--- config.mk ---
export PLATFORM = asap7
export DESIGN_NAME = multi_timer
export DESIGN_NICKNAME = d
export VERILOG_FILES = /design/src/rtl/timer_pkg.sv /design/src/rtl/timer_channel.sv /design/src/rtl/multi_timer.sv
export SDC_FILE = /design/constraint.sdc
export NUM_CORES = 1
export LEC_CHECK = 0
export BUFFER_PORTS_ARGS = -buffer_cell BUFx2_ASAP7_75t_R
export CAP_MARGIN = 15
export CELL_PAD_IN_SITES_DETAIL_PLACEMENT = 1
export CELL_PAD_IN_SITES_GLOBAL_PLACEMENT = 1
export CORE_UTILIZATION = 25
export CORNER = TC
export DETAILED_ROUTE_END_ITERATION = 8
export HOLD_SLACK_MARGIN = 15.0
export PLACE_DENSITY_LB_ADDON = 0.1
export RECOVER_POWER = 50
export SLEW_MARGIN = 20
export SYNTH_ARGS = -nofsm -noshare
export SYNTH_HDL_FRONTEND = slang
export SYNTH_HIERARCHICAL = 1
export SYNTH_MINIMUM_KEEP_SIZE = 0
export SYNTH_SLANG_ARGS = --single-unit
--- constraint.sdc ---
# times in ps, capacitances in fF
create_clock -name clk -period 393 [get_ports clk]
set_input_delay 98.25 -clock clk [delete_from_list [all_inputs] [get_ports clk]]
set_output_delay 98.25 -clock clk [all_outputs]
set_load 10 [all_outputs]
--- src/rtl/timer_pkg.sv ---
// Shared types and helpers for the multi-channel seconds timer.
package timer_pkg;

    typedef enum logic {
        IDLE = 1'b0,
        RUN  = 1'b1
    } ch_state_t;

    // Number of bits needed to count 0..clk_hz-1 (at least one bit).
    function automatic int presc_width(input int clk_hz);
        int w;
        w = 1;
        for (int i = 1; i < 31; i++) begin
            if ((1 << i) < clk_hz) begin
                w = i + 1;
            end
        end
        return w;
    endfunction

endpackage

--- src/rtl/timer_channel.sv ---
// One countdown channel: prescaler, seconds counter, run state and reload latch.
module timer_channel
    import timer_pkg::*;
#(
    parameter int CLK_HZ = 10000,
    parameter int CNT_W  = 16
) (
    input  logic             clk,
    input  logic             reset,
    input  logic             enable,
    input  logic             start,
    input  logic             abort,
    input  logic             periodic,
    input  logic [CNT_W-1:0] seconds,
    output logic             busy,
    output logic             finished,
    output logic [CNT_W-1:0] remaining
);

    localparam int            PW        = presc_width(CLK_HZ);
    localparam logic [PW-1:0] PRESC_MAX = PW'(CLK_HZ - 1);

    ch_state_t        state_reg, state_next;
    logic [PW-1:0]    presc_reg, presc_next;
    logic [CNT_W-1:0] rem_reg, rem_next;
    logic [CNT_W-1:0] reload_reg, reload_next;
    logic             periodic_reg, periodic_next;
    logic             finished_reg, finished_next;

    always_ff @(posedge clk or negedge reset) begin
        if (!reset) begin
            state_reg    <= IDLE;
            presc_reg    <= '0;
            rem_reg      <= '0;
            reload_reg   <= '0;
            periodic_reg <= 1'b0;
            finished_reg <= 1'b0;
        end else begin
            state_reg    <= state_next;
            presc_reg    <= presc_next;
            rem_reg      <= rem_next;
            reload_reg   <= reload_next;
            periodic_reg <= periodic_next;
            finished_reg <= finished_next;
        end
    end

    // Priority: abort, then start, then counting (only while enabled).
    always_comb begin
        state_next    = state_reg;
        presc_next    = presc_reg;
        rem_next      = rem_reg;
        reload_next   = reload_reg;
        periodic_next = periodic_reg;
        finished_next = 1'b0;
        if (abort) begin
            state_next = IDLE;
            presc_next = '0;
            rem_next   = '0;
        end else if (start) begin
            reload_next   = seconds;
            periodic_next = periodic;
            presc_next    = '0;
            if (seconds == '0) begin
                // A zero-length timer expires immediately, even while frozen.
                state_next    = IDLE;
                rem_next      = '0;
                finished_next = 1'b1;
            end else begin
                state_next = RUN;
                rem_next   = seconds;
            end
        end else if (state_reg == RUN && enable) begin
            if (presc_reg == PRESC_MAX) begin
                presc_next = '0;
                if (rem_reg <= CNT_W'(1)) begin
                    finished_next = 1'b1;
                    if (periodic_reg) begin
                        rem_next = reload_reg;
                    end else begin
                        rem_next   = '0;
                        state_next = IDLE;
                    end
                end else begin
                    rem_next = rem_reg - CNT_W'(1);
                end
            end else begin
                presc_next = presc_reg + PW'(1);
            end
        end
    end

    always_comb begin
        busy      = (state_reg == RUN);
        finished  = finished_reg;
        remaining = rem_reg;
    end

endmodule

--- src/rtl/multi_timer.sv ---
// CH independent countdown channels sharing clock, reset and the global enable.
module multi_timer
    import timer_pkg::*;
#(
    parameter int CLK_HZ = 10000,
    parameter int CH     = 4,
    parameter int CNT_W  = 16
) (
    input  logic                clk,
    input  logic                reset,
    input  logic                enable,
    input  logic [CH-1:0]       start,
    input  logic [CH-1:0]       abort,
    input  logic [CH-1:0]       periodic,
    input  logic [CH*CNT_W-1:0] seconds,
    output logic [CH-1:0]       busy,
    output logic [CH-1:0]       finished,
    output logic [CH*CNT_W-1:0] remaining
);

    genvar gi;
    generate
        for (gi = 0; gi < CH; gi++) begin : g_ch
            timer_channel #(
                .CLK_HZ(CLK_HZ),
                .CNT_W (CNT_W)
            ) u_ch (
                .clk      (clk),
                .reset    (reset),
                .enable   (enable),
                .start    (start[gi]),
                .abort    (abort[gi]),
                .periodic (periodic[gi]),
                .seconds  (seconds[gi*CNT_W +: CNT_W]),
                .busy     (busy[gi]),
                .finished (finished[gi]),
                .remaining(remaining[gi*CNT_W +: CNT_W])
            );
        end
    endgenerate

endmodule

# Yosys cells after proc, flatten, opt, wreduce, memory -nomap -nowiden
# Cells that the tools add are included.
[classes]
add_sub_neg = 8
mul = 0
div_mod_pow = 0
magnitude_cmp = 4
n_eq_ne = 8
shift = 0
muxes = 96
n_bitwise = 4
reduce_logical = 32
[ops]
columns = ["op", "n"]
rows = [
  ["$mux W16", 28],
  ["$mux W14", 16],
  ["$le A16 B1 Y1 const B", 4],
  ["$logic_not A16 Y1", 4],
  ["$sub A16 B1 Y16 const B", 4],
  ["$add A14 B1 Y14 const B", 4],
  ["$eq A14 B14 Y1 const B", 4],
  ["$mux W1", 52],
  ["$reduce_bool A3 Y1", 12],
  ["$reduce_and A2 Y1", 8],
  ["$reduce_and A4 Y1", 4],
  ["$ne A3 B3 Y1 const B", 4],
  ["$logic_and A1 B1 Y1", 4],
  ["$not A1 Y1", 4],
]
[word_totals]
ff_bits = 196
latch_bits = 0
ram_bits = 0
romBits = 0
in_bits = 79
output_inout_bits = 72
word_cells = 176
n_memories = 0

# Longest topological paths before layout
# Gate-level depths: netlist (run 1).
[logic_depth]
depth_word = 6
depth_mapped = 8
mapped_depth_nobuf = 5

# Modules after synthesis
# Netlist (run 1), hierarchy kept.
[modules_own_cells]
columns = ["mod", "instances", "cells_per_inst", "area_each_um2", "seq_area_each_um2"]
rows = [
  ["timer_channel (g_ch[0].u_ch ...)", 3, 326, 44.950, 18.575],
  ["timer_channel (g_ch[3].u_ch)", 1, 336, 46.160, 18.575],
]

# Least setup slack after synthesis (run 1)
# Ideal clock, no wire load.
[synth_path]
path_type = "input to register"
from = "in start[3]"
to = "reg g_ch[3].u_ch.presc_reg[7]"
setup_time_ps = 18.7
arrival_ps = 285.0
required_time_ps = 374.3
setup_slack_ps = 89.3
stages = 7
path_buffers = 2
cell_sequence = "BUFx6f OR2x2 BUFx6f AOI21x1 OR5x1 XOR2x2 AND2x2"
[synth_via]
elab_chain_cells = 2
word_cells_on_any_way = 3
cone_classes = "mux (2); reduce/logical (1)"
[synth_rtl]
columns = ["element", "line", "text"]
rows = [
  ["start: declaration", "multi_timer.sv:12", "input logic [CH-1:0] start,"],
  ["$mux W14", "timer_channel.sv:60", "end else if (start) begin"],
  ["$mux W14", "timer_channel.sv:56", "if (abort) begin"],
  ["end signal: assignment", "timer_channel.sv:40", "presc_reg <= presc_next;"],
  ["end: declaration", "timer_channel.sv:24", "logic [PW-1:0] presc_reg, presc_next;"],
]
# Parallel ways exist; a longest one is shown, timed or not.
# A chain may end at the register's enable or synchronous reset.

# Worst setup path in the final report (run 1)
[layout_path]
from = "reg g_ch[3].u_ch.presc_reg[0]"
to = "reg g_ch[3].u_ch.rem_reg[8]"
[layout_via]
elab_chain_cells = 3
[layout_rtl]
columns = ["element", "line", "text"]
rows = [
  ["$eq A14 B14 Y1", "timer_channel.sv:74", "if (presc_reg == PRESC_MAX) begin"],
  ["$reduce_bool A3 Y1 (no line)", "--", ""],
  ["$reduce_and A2 Y1 (no line)", "--", ""],
  ["end signal: assignment", "timer_channel.sv:41", "rem_reg <= rem_next;"],
  ["end: declaration", "timer_channel.sv:25", "logic [CNT_W-1:0] rem_reg, rem_next;"],
]
# No other way between the ends.

==> results.toml, run 1 <==
[clocking]
clock_path_buffers = 2
numCtsBuffers = 17
clk_pin_slew_ps = 15
cts_setup_buffers = 0
cts_root_buffer = "BUFx8"
cts_tree = "built"
clock_sinks = 196
htree_levels = 4
clock_latency_ps = 85

[timing]
rsz0062_at_grt = "no"
setup_violations = 0
period_share_pct = 88.7
tightestPinTransition_ps = 293
finalClockSkew_ps = 8.34
finalCriticalPeriod_ps = 349
hold_viol = 0
fin_setup_tns_ps = 0
timing.slew.headroom_pct = 8.28
fmax_mhz = 2870
hold_ws_ps = 32.0
slew_violations = 0

[power_and_ir_drop]
peakVddDrop_uv = 3680
p_seq_share_pct = 33.9
p_leak_uw = 0.144
pwr_density_cell_mw_per_mm2 = 7550
power.switching_uw = 625
p_int_uw = 985
power_frac_clock_pct = 37.7
p_sw_share_pct = 38.8
comb_power_share_pct = 28.4

[logic_synthesis]
syn_inst = 1314
netlist_top_cells_area = "DFFASRHQNx1 (41%), NAND2x1 (5.1%), NOR2x1 (4.8%)"
async_flop_share_pct = 100
ys_types = 43
avgSynthCellArea_um2 = 0.138
ys_warn_count = 36
ys_ff_latch = 196
synth_ff_type = "DFFASRHQNx1"
synth_top_area_share_pct = 41.0
yosys.area.top_type = "DFFASRHQNx1"
syn_area_um2 = 181
seq_area_frac_synth_pct = 41.0

[floorplan]
core_area_um2 = 717
io_pins = 151
initial_core_util_pct = 25.2
dieArea_um2 = 836
chipWidth_um = 28.9
chipHeight_um = 28.9
rows = 99

[global_routing]
grt_pass1_vias = 12840
use_m4_pct = 1.75
overflow = 0
grt_use_total_pct = 6.96
m2_usage_pct = 17.5
grt_start_max_net_pins = 57
m3_usage_pct = 13.2
grt_pass1_wl_mm = 7.31
grt_busiest_layer = "M2"

[setup_path]
critPathMaxFanout = 22
startpoint_type = "flip-flop"
required_ps = 450
endpoint_kind = "flip-flop"
critPathArrivalTime_ps = 405
critical_path_class = "flip-flop to flip-flop"

[final_layout]
nets = 1735
nFillCells = 3997
syn2layout_area_growth_pct = 17.8
final_layout_size_suffix_gt1_share_pct = 27.6
diodes = 0
stdcell_count = 1917

[route]
drc_errors = 0
dr.pass1.iters = 4
routed_wl_mm = 4.85
ant_nets = 0
drt_iter0_markers = 271
via_per_inst = 7.09
vias = 13590
routedWlPerCell_um = 2.53

[placed_design]
globalplace.congestion = 0.540
port_buffers = 150
place_inst = 1884
dp_hpwl_mm = 3.57

[run]
cap_violations = 0

[status]
status = "finished, final reports clean"

[hold_path]
hold_path_class = "primary input to flip-flop"
==> cells in the mapped netlist, types with 6 or more instances <==
cell and instances:
OR5x1 17, AOI21x1 29, AO32x1 22, XOR2x2 8
BUFx2 36, OAI21x1 47, AOI22x1 11, AND5x1 12
AO221x1 7, NOR2x1 100, AND2x2 24, XNOR2x2 39
AND3x1 86, OA21x2 66, BUFx3 6, OA211x2 16
AO22x1 15, AO21x1 99, INVx1 143, DFFASRHQNx1 196
BUFx6f 15, OR2x2 26, NAND2x1 105, OR3x1 39
BUFx4f 7, AND4x1 33, OR4x1 40, NOR2x2 6
AND4x2 25
==> through the flow <==
| stage | instance area [um2] | power [uW] | setup slack [ps] | util (%) |
|---|---|---|---|---|
| 2_1_floorplan | 189 | 910 | 89.3 | - |
| 3_3_place_gp | 206 | 1020 | 33.6 | 28.7 |
| 3_5_place_dp | 206 | 1020 | 31.6 | 28.7 |
| 4_1_cts | 214 | 1630 | 46.4 | 29.8 |
| 5_1_grt | 213 | 1670 | 33.7 | 29.7 |
| 6_report | 213 | 1610 | 44.4 | 29.7 |
==> final timing paths <==
| kind | cells past startpoint | slack, ps | from | end |
|---|---|---|---|---|
| max | 6 | 44 | g_ch[3].u_ch/presc_reg[0] | g_ch[3].u_ch/remaining[8] |
| min reg2reg | 1 | 55 | g_ch[1].u_ch/reload_reg[11] | g_ch[1].u_ch/reload_reg[11] |
| max in group asynchronous | 3 | 112 | reset | g_ch[0].u_ch/remaining[15] |
| min in group asynchronous | 2 | 68 | reset | g_ch[3].u_ch/reload_reg[15] |
| max reg2reg | 6 | 44 | g_ch[3].u_ch/presc_reg[0] | g_ch[3].u_ch/remaining[8] |
| min | 2 | 32 | abort[3] | g_ch[3].u_ch/finished |
==> cells by family (layout without fill, tap and decap cells) <==
group / after synthesis / in the layout / share of synthesized area, %
AOI/OAI and AO/OA: 328 / 328 / 20.0
xor gates and xnor gates: 47 / 47 / 4.16
buffers and inverters: 216 / 379 / 7.35
DFF: 196 / 196 / 41.0
other: 4 / 196 / 0.0967
and+or+nand+nor: 523 / 523 / 27.3
==> metal layers <==
| layer | vias to the layer above | wire (um) |
|---|---|---|
| M6 | 0 | 0 |
| M4 | 115 | 205 |
| M3 | 411 | 2270 |
| M5 | 0 | 124 |
| M2 | 7981 | 2250 |
| M1 | 5083 | - |
| M7 | - | 0 |
==> cell usage in the layout, fill, tap and decap left out, drive strengths merged, types with 12 or more instances in the layout <==
cell type and n:
AND4 58, AND3 88, BUF 218, TIEHI 196
OA211 16, NAND2 105, OR4 40, AOI21 29
NOR2 106, AND2 24, OAI21 47, AO21 99
AO22 17, OR5 17, AND5 12, DFFASRHQN 196
AO32 22, OR3 39, OA21 66, INV 157
OR2 26, XNOR2 39
==> power groups by stage <==
stage	logic (uW)	clock network, uW	registers [uW]
6_report	458	607	545
3_3_place_gp	462	0	556
2_1_floorplan	367	0	544
4_1_cts	464	623	547
5_1_grt	481	641	551
3_5_place_dp	463	0	556
==> critical path, cell delays in order, from the launching register on <==
cell         delay (ps)
DFFASRHQNx1          77
OR3x1                60
NOR2x1               28
AO31x2               62
NAND2x1              22
BUFx3                41
AOI22x1              26
==> timing repair <==
action | in CTS | in global routing
hold buffers | 0 | 1
endpoints found under the setup margin | 0 | 0
gates resized for setup | 0 | 0
endpoints found under the hold margin | 0 | 1
==> layout make-up <==
class | instances | area (um2) | share of cell area [%]
clock buffers | 19 | 5.69 | 2.67
clock inverters | 13 | 2.20 | 1.03
inverters | 148 | 6.53 | 3.06
multi-input cells | 898 | 93.2 | 43.7
flip-flops and latches | 196 | 74.3 | 34.8
well taps | 248 | 7.23 | 3.39
tie cells | 196 | 8.57 | 4.02
repair buffers | 199 | 15.5 | 7.26
No activity file was read; power rests on OpenSTA's default activity.
==> run 2: changes to the inputs <==
MAX_ROUTING_LAYER = M5   (was not set)
==> results.toml, run 2 (synthesized netlist as in run 1, its figures left out) <==
[status]
status = "finished, final reports clean"

[route]
ant_nets = 0
routed_wl_mm = 4.83
dr.pass1.iters = 4
vias = 13506
routedWlPerCell_um = 2.51
drc_errors = 0
via_per_inst = 7.04
drt_iter0_markers = 289

[timing]
timing.slew.headroom_pct = 21.4
rsz0062_at_grt = "no"
fin_setup_tns_ps = 0
setup_violations = 0
tightestPinTransition_ps = 252
fmax_mhz = 2880
hold_ws_ps = 31.8
hold_viol = 0
slew_violations = 0
finalCriticalPeriod_ps = 347
finalClockSkew_ps = 9.66
period_share_pct = 88.3
finalWorstSetupSlack_ps = 46.0

[global_routing]
use_m4_pct = 1.63
grt_use_total_pct = 9.08
overflow = 0
grt_busiest_layer = "M2"
grt_start_max_net_pins = 47
grt_pass1_vias = 12809
grt_pass1_wl_mm = 7.33
m2_usage_pct = 17.5
m3_usage_pct = 13.3

[hold_path]
hold_path_class = "primary input to flip-flop"

[final_layout]
diodes = 0
syn2layout_area_growth_pct = 18.0
layout_common_cells = "DFFASRHQNx1 (196), TIEHIx1 (196), BUFx2 (161)"
nets = 1737
post-route-util_pct = 29.8
final_layout_size_suffix_gt1_share_pct = 27.7

[setup_path]
critPathArrivalTime_ps = 406
path_cells = "OR3x1, NOR2x1, AO31x2, NAND2x1, BUFx3, AO22x1"
endpoint_kind = "flip-flop"
slowest_delay_ps = 76
critPathMaxFanout = 22
critical_path_class = "flip-flop to flip-flop"
startpoint_type = "flip-flop"
required_ps = 452
cpMaxStageDelayCell = "DFFASRHQNx1"

[placed_design]
dp_hpwl_mm = 3.56
port_buffers = 150
pre_cts_ws_ps = 31.4
globalplace.congestion = 0.579

[power_and_ir_drop]
comb_power_share_pct = 28.5
p_seq_share_pct = 33.8
p_leak_uw = 0.144
p_int_uw = 986
peakVddDrop_uv = 3620
power.switching_uw = 626
power_frac_clock_pct = 37.7
p_sw_share_pct = 38.8
pwr_density_cell_mw_per_mm2 = 7550

[run]
cap_violations = 0

[clocking]
clock_path_buffers = 2
numCtsBuffers = 17
cts_tree = "built"
htree_levels = 4
cts_root_buffer = "BUFx8"
clock_latency_ps = 85
clk_pin_slew_ps = 15
cts_setup_buffers = 0
cts-resized-gates = 0
clock_sinks = 196

[floorplan]
initial_core_util_pct = 25.2
chipHeight_um = 28.9
chipWidth_um = 28.9
rows = 99
dieArea_um2 = 836
io_pins = 151
core_area_um2 = 717
[run 2: path summary, 6_finish.rpt]
kind	slack [ps]	startpoint	cells past startpoint	end
hold / removal	32	abort[3]	2	g_ch[3].u_ch/finished
setup reg to reg	46	g_ch[3].u_ch/presc_reg[0]	6	g_ch[3].u_ch/remaining[12]
min in group asynchronous	56	reset	2	g_ch[3].u_ch/reload_reg[15]
setup / recovery	46	g_ch[3].u_ch/presc_reg[0]	6	g_ch[3].u_ch/remaining[12]
hold reg to reg	55	g_ch[1].u_ch/reload_reg[11]	1	g_ch[1].u_ch/reload_reg[11]
max in group asynchronous	121	reset	3	g_ch[0].u_ch/reload_reg[2]
[run 2: area by class of cell]
| class | count | area, um2 |
|---|---|---|
| flip-flops and latches | 196 | 74.3 |
| repair buffers | 201 | 15.6 |
| multi-input cells | 898 | 93.2 |
| fillers | 3958 | 504 |
| clock inverters | 13 | 2.45 |
| well taps | 248 | 7.23 |
| inverters | 148 | 6.53 |
| clock buffers | 19 | 5.69 |
| tie cells | 196 | 8.57 |
[run 2: power by group through the flow]
stage / clock network, uW / logic, uW / registers (uW)
6_report: 608 / 459 / 545
5_1_grt: 642 / 483 / 550
4_1_cts: 623 / 465 / 546
3_5_place_dp: 0 / 464 / 555
3_3_place_gp: 0 / 463 / 555
2_1_floorplan: 0 / 367 / 544
[run 2: worst max-delay path: cells and delay by family, from the launching register on]
kind                   cells  cell delay (ps)
AOI/OAI and AO/OA          2               89
buffers and inverters      1               42
DFF                        1               76
and+or+nand+nor            3              108
[run 2: metal layers]
metal | up-vias | routed length (um)
M1 | 5087 | -
M2 | 7855 | 2230
M3 | 449 | 2260
M4 | 115 | 208
M5 | 0 | 128
M6 | 0 | 0
M7 | - | 0
[run 2: timing repair]
item	CTS	global route
endpoints found under the setup margin	0	0
hold buffers	1	0
endpoints found under the hold margin	1	0
[run 2: per-stage QoR]
step	instance area, um2	std cells	total power [uW]
finish	214	1919	1610
global route	214	1919	1670
CTS	214	1919	1630
detailed placement	206	1886	1020
global placement	206	1886	1020
floorplan	189	1506	910
==> run 3: changes to the inputs <==
ABC_AREA = 1   (was not set)
RECOVER_POWER = not set   (was 50)
==> results.toml, run 3 <==
[power_and_ir_drop]
power_uw = 1630
p_leak_uw = 0.148
pwr_density_cell_mw_per_mm2 = 7280
peakVddDrop_uv = 4230

[logic_synthesis]
yosys.area.top_type = "DFFASRHQNx1"
ys_ff_latch = 196
netlist_top_cells_area = "DFFASRHQNx1 (39%), NOR2x1 (12%), OAI21x1 (6.1%)"
ys_warn_count = 36
syn_inst = 1471
seq_area_frac_synth_pct = 38.6
avgSynthCellArea_um2 = 0.131
synth_ff_type = "DFFASRHQNx1"
synth_common_cells = "NOR2x1 (254), INVx1 (207), DFFASRHQNx1 (196)"
yosysMostFrequentCell = "NOR2x1"
ys_types = 34
synth_top_area_share_pct = 38.6
async_flop_share_pct = 100
syn_area_um2 = 193

[placed_design]
port_buffers = 150
dp_hpwl_mm = 3.62
globalplace.congestion = 0.584
place_inst = 2053

[final_layout]
final_common_cell = "NOR2x1"
nFillCells = 4266
syn2layout_area_growth_pct = 16.5
nets = 1895
stdcell_count = 2085
regArea_um2 = 74.3
final_layout_size_suffix_gt1_share_pct = 22.0
diodes = 0
layout_common_cells = "NOR2x1 (254), INVx1 (207), DFFASRHQNx1 (196), TIEHIx1 (196), BUFx2 (151)"
multiInputGateArea_um2 = 103

[status]
status = "finished, final reports clean"

[route]
routedWlPerCell_um = 2.35
routed_wl_mm = 4.90
drt_iter0_markers = 169
via_per_inst = 6.46
vias = 13475
drc_errors = 0
ant_nets = 0
dr.pass1.iters = 3

[setup_path]
rr_endpoint = "g_ch[1].u_ch/remaining[9]"
startpoint_type = "flip-flop"
critPathMaxFanout = 16
cp-startpoint = "g_ch[1].u_ch/remaining[4]"
r2r_start = "g_ch[1].u_ch/remaining[4]"
reg2regPathDepth = 8
critPathArrivalTime_ps = 415
endpoint_kind = "flip-flop"
r2r_setup_slack_ps = 53
required_ps = 467
critical_path_class = "flip-flop to flip-flop"

[timing]
slew_violations = 0
timing.slew.headroom_pct = 51.2
period_share_pct = 86.6
finalCriticalPeriod_ps = 340
tightestPinTransition_ps = 156
rsz0062_at_grt = "no"
hold_viol = 0
setup_violations = 0
finalClockSkew_ps = 8.39
fmax_mhz = 2940
fin_setup_tns_ps = 0

[clocking]
hold_buffers = 0
clock_sinks = 196
cts_tree = "built"
cts-resized-gates = 0
htree_levels = 4
clock_path_buffers = 2
cts_root_buffer = "BUFx8"
numCtsBuffers = 17
cts_setup_buffers = 0
clock_latency_ps = 85
clk_pin_slew_ps = 17

[floorplan]
dieArea_um2 = 885
chipHeight_um = 29.8
io_pins = 151
chipWidth_um = 29.8
initial_core_util_pct = 25.2
rows = 102
core_area_um2 = 763

[global_routing]
overflow = 0
grt_pass1_vias = 13493
grt_start_max_net_pins = 54
grt_pass1_wl_mm = 7.57
grt_use_total_pct = 8.90

[run]
cap_violations = 0

[hold_path]
hold_path_class = "primary input to asynchronous set/reset pin"
==> run 3: critical path: stages (launching register included) <==
cell and delay (ps):
DFFASRHQNx1 72, NAND2x1 31, NOR2x2 26, NAND2x2 22, NOR2x2 41, NAND2x2 70, NOR2x1 29, OAI21x1 18
AOI21x1 12
==> run 3: cell families (layout without fill, tap and decap cells) <==
group / count (synthesis) / after routing / synth area share, %
buf+inv: 269 / 435 / 7.90
flops: 196 / 196 / 38.6
compound gates: 330 / 330 / 18.7
other cells: 4 / 196 / 0.0909
xor+xnor: 27 / 27 / 2.25
simple gates: 645 / 645 / 32.5
==> run 3: per-stage QoR <==
stage / setup WS (ps) / cell area, um2 / utilization (%) / hold slack [ps]
2_1_floorplan: 59.9 / 201 / - / 56.8
3_3_place_gp: 40.4 / 217 / 28.5 / 58.3
3_5_place_dp: 38.6 / 217 / 28.5 / 58.7
4_1_cts: 42.2 / 224 / 29.4 / 24.7
5_1_grt: 31.0 / 224 / 29.4 / 20.9
6_report: 52.5 / 224 / 29.4 / 24.3
==> run 3: layout make-up <==
cell class,count,share of cell area [%]
Inverter,220,4.38
Multi-Input combinational cell,1002,45.9
Tie cell,196,3.82
Timing Repair Buffer,183,6.34
Sequential cell,196,33.1
Clock inverter,12,0.630
Tap cell,256,3.33
Clock buffer,20,2.52
==> run 3: layer usage <==
metal | track usage (%) | routed length (um) | vias up
M1 | - | - | 5213
M2 | 16.9 | 2290 | 7799
M3 | 13.3 | 2320 | 348
M4 | 1.57 | 164 | 115
M5 | 1.60 | 124 | 0
M6 | - | 0 | 0
M7 | - | 0 | -
==> run 3: worst max path at each step <==
stage,end,slack [ps],cells after the start
after floorplan,g_ch[3].u_ch/remaining[10],60,9
after global placement,g_ch[1].u_ch/remaining[3],40,8
after detailed placement,g_ch[0].u_ch/remaining[13],39,8
after CTS,remaining[56],42,2
after global routing,g_ch[1].u_ch/remaining[9],31,8
final,g_ch[1].u_ch/remaining[9],53,8
==> run 3: where the power goes <==
part           internal [uW]  total, uW  switching [uW]
clock network            321        595             274
registers                488        539            51.2
logic                    163        499             336
total                    972       1630             661
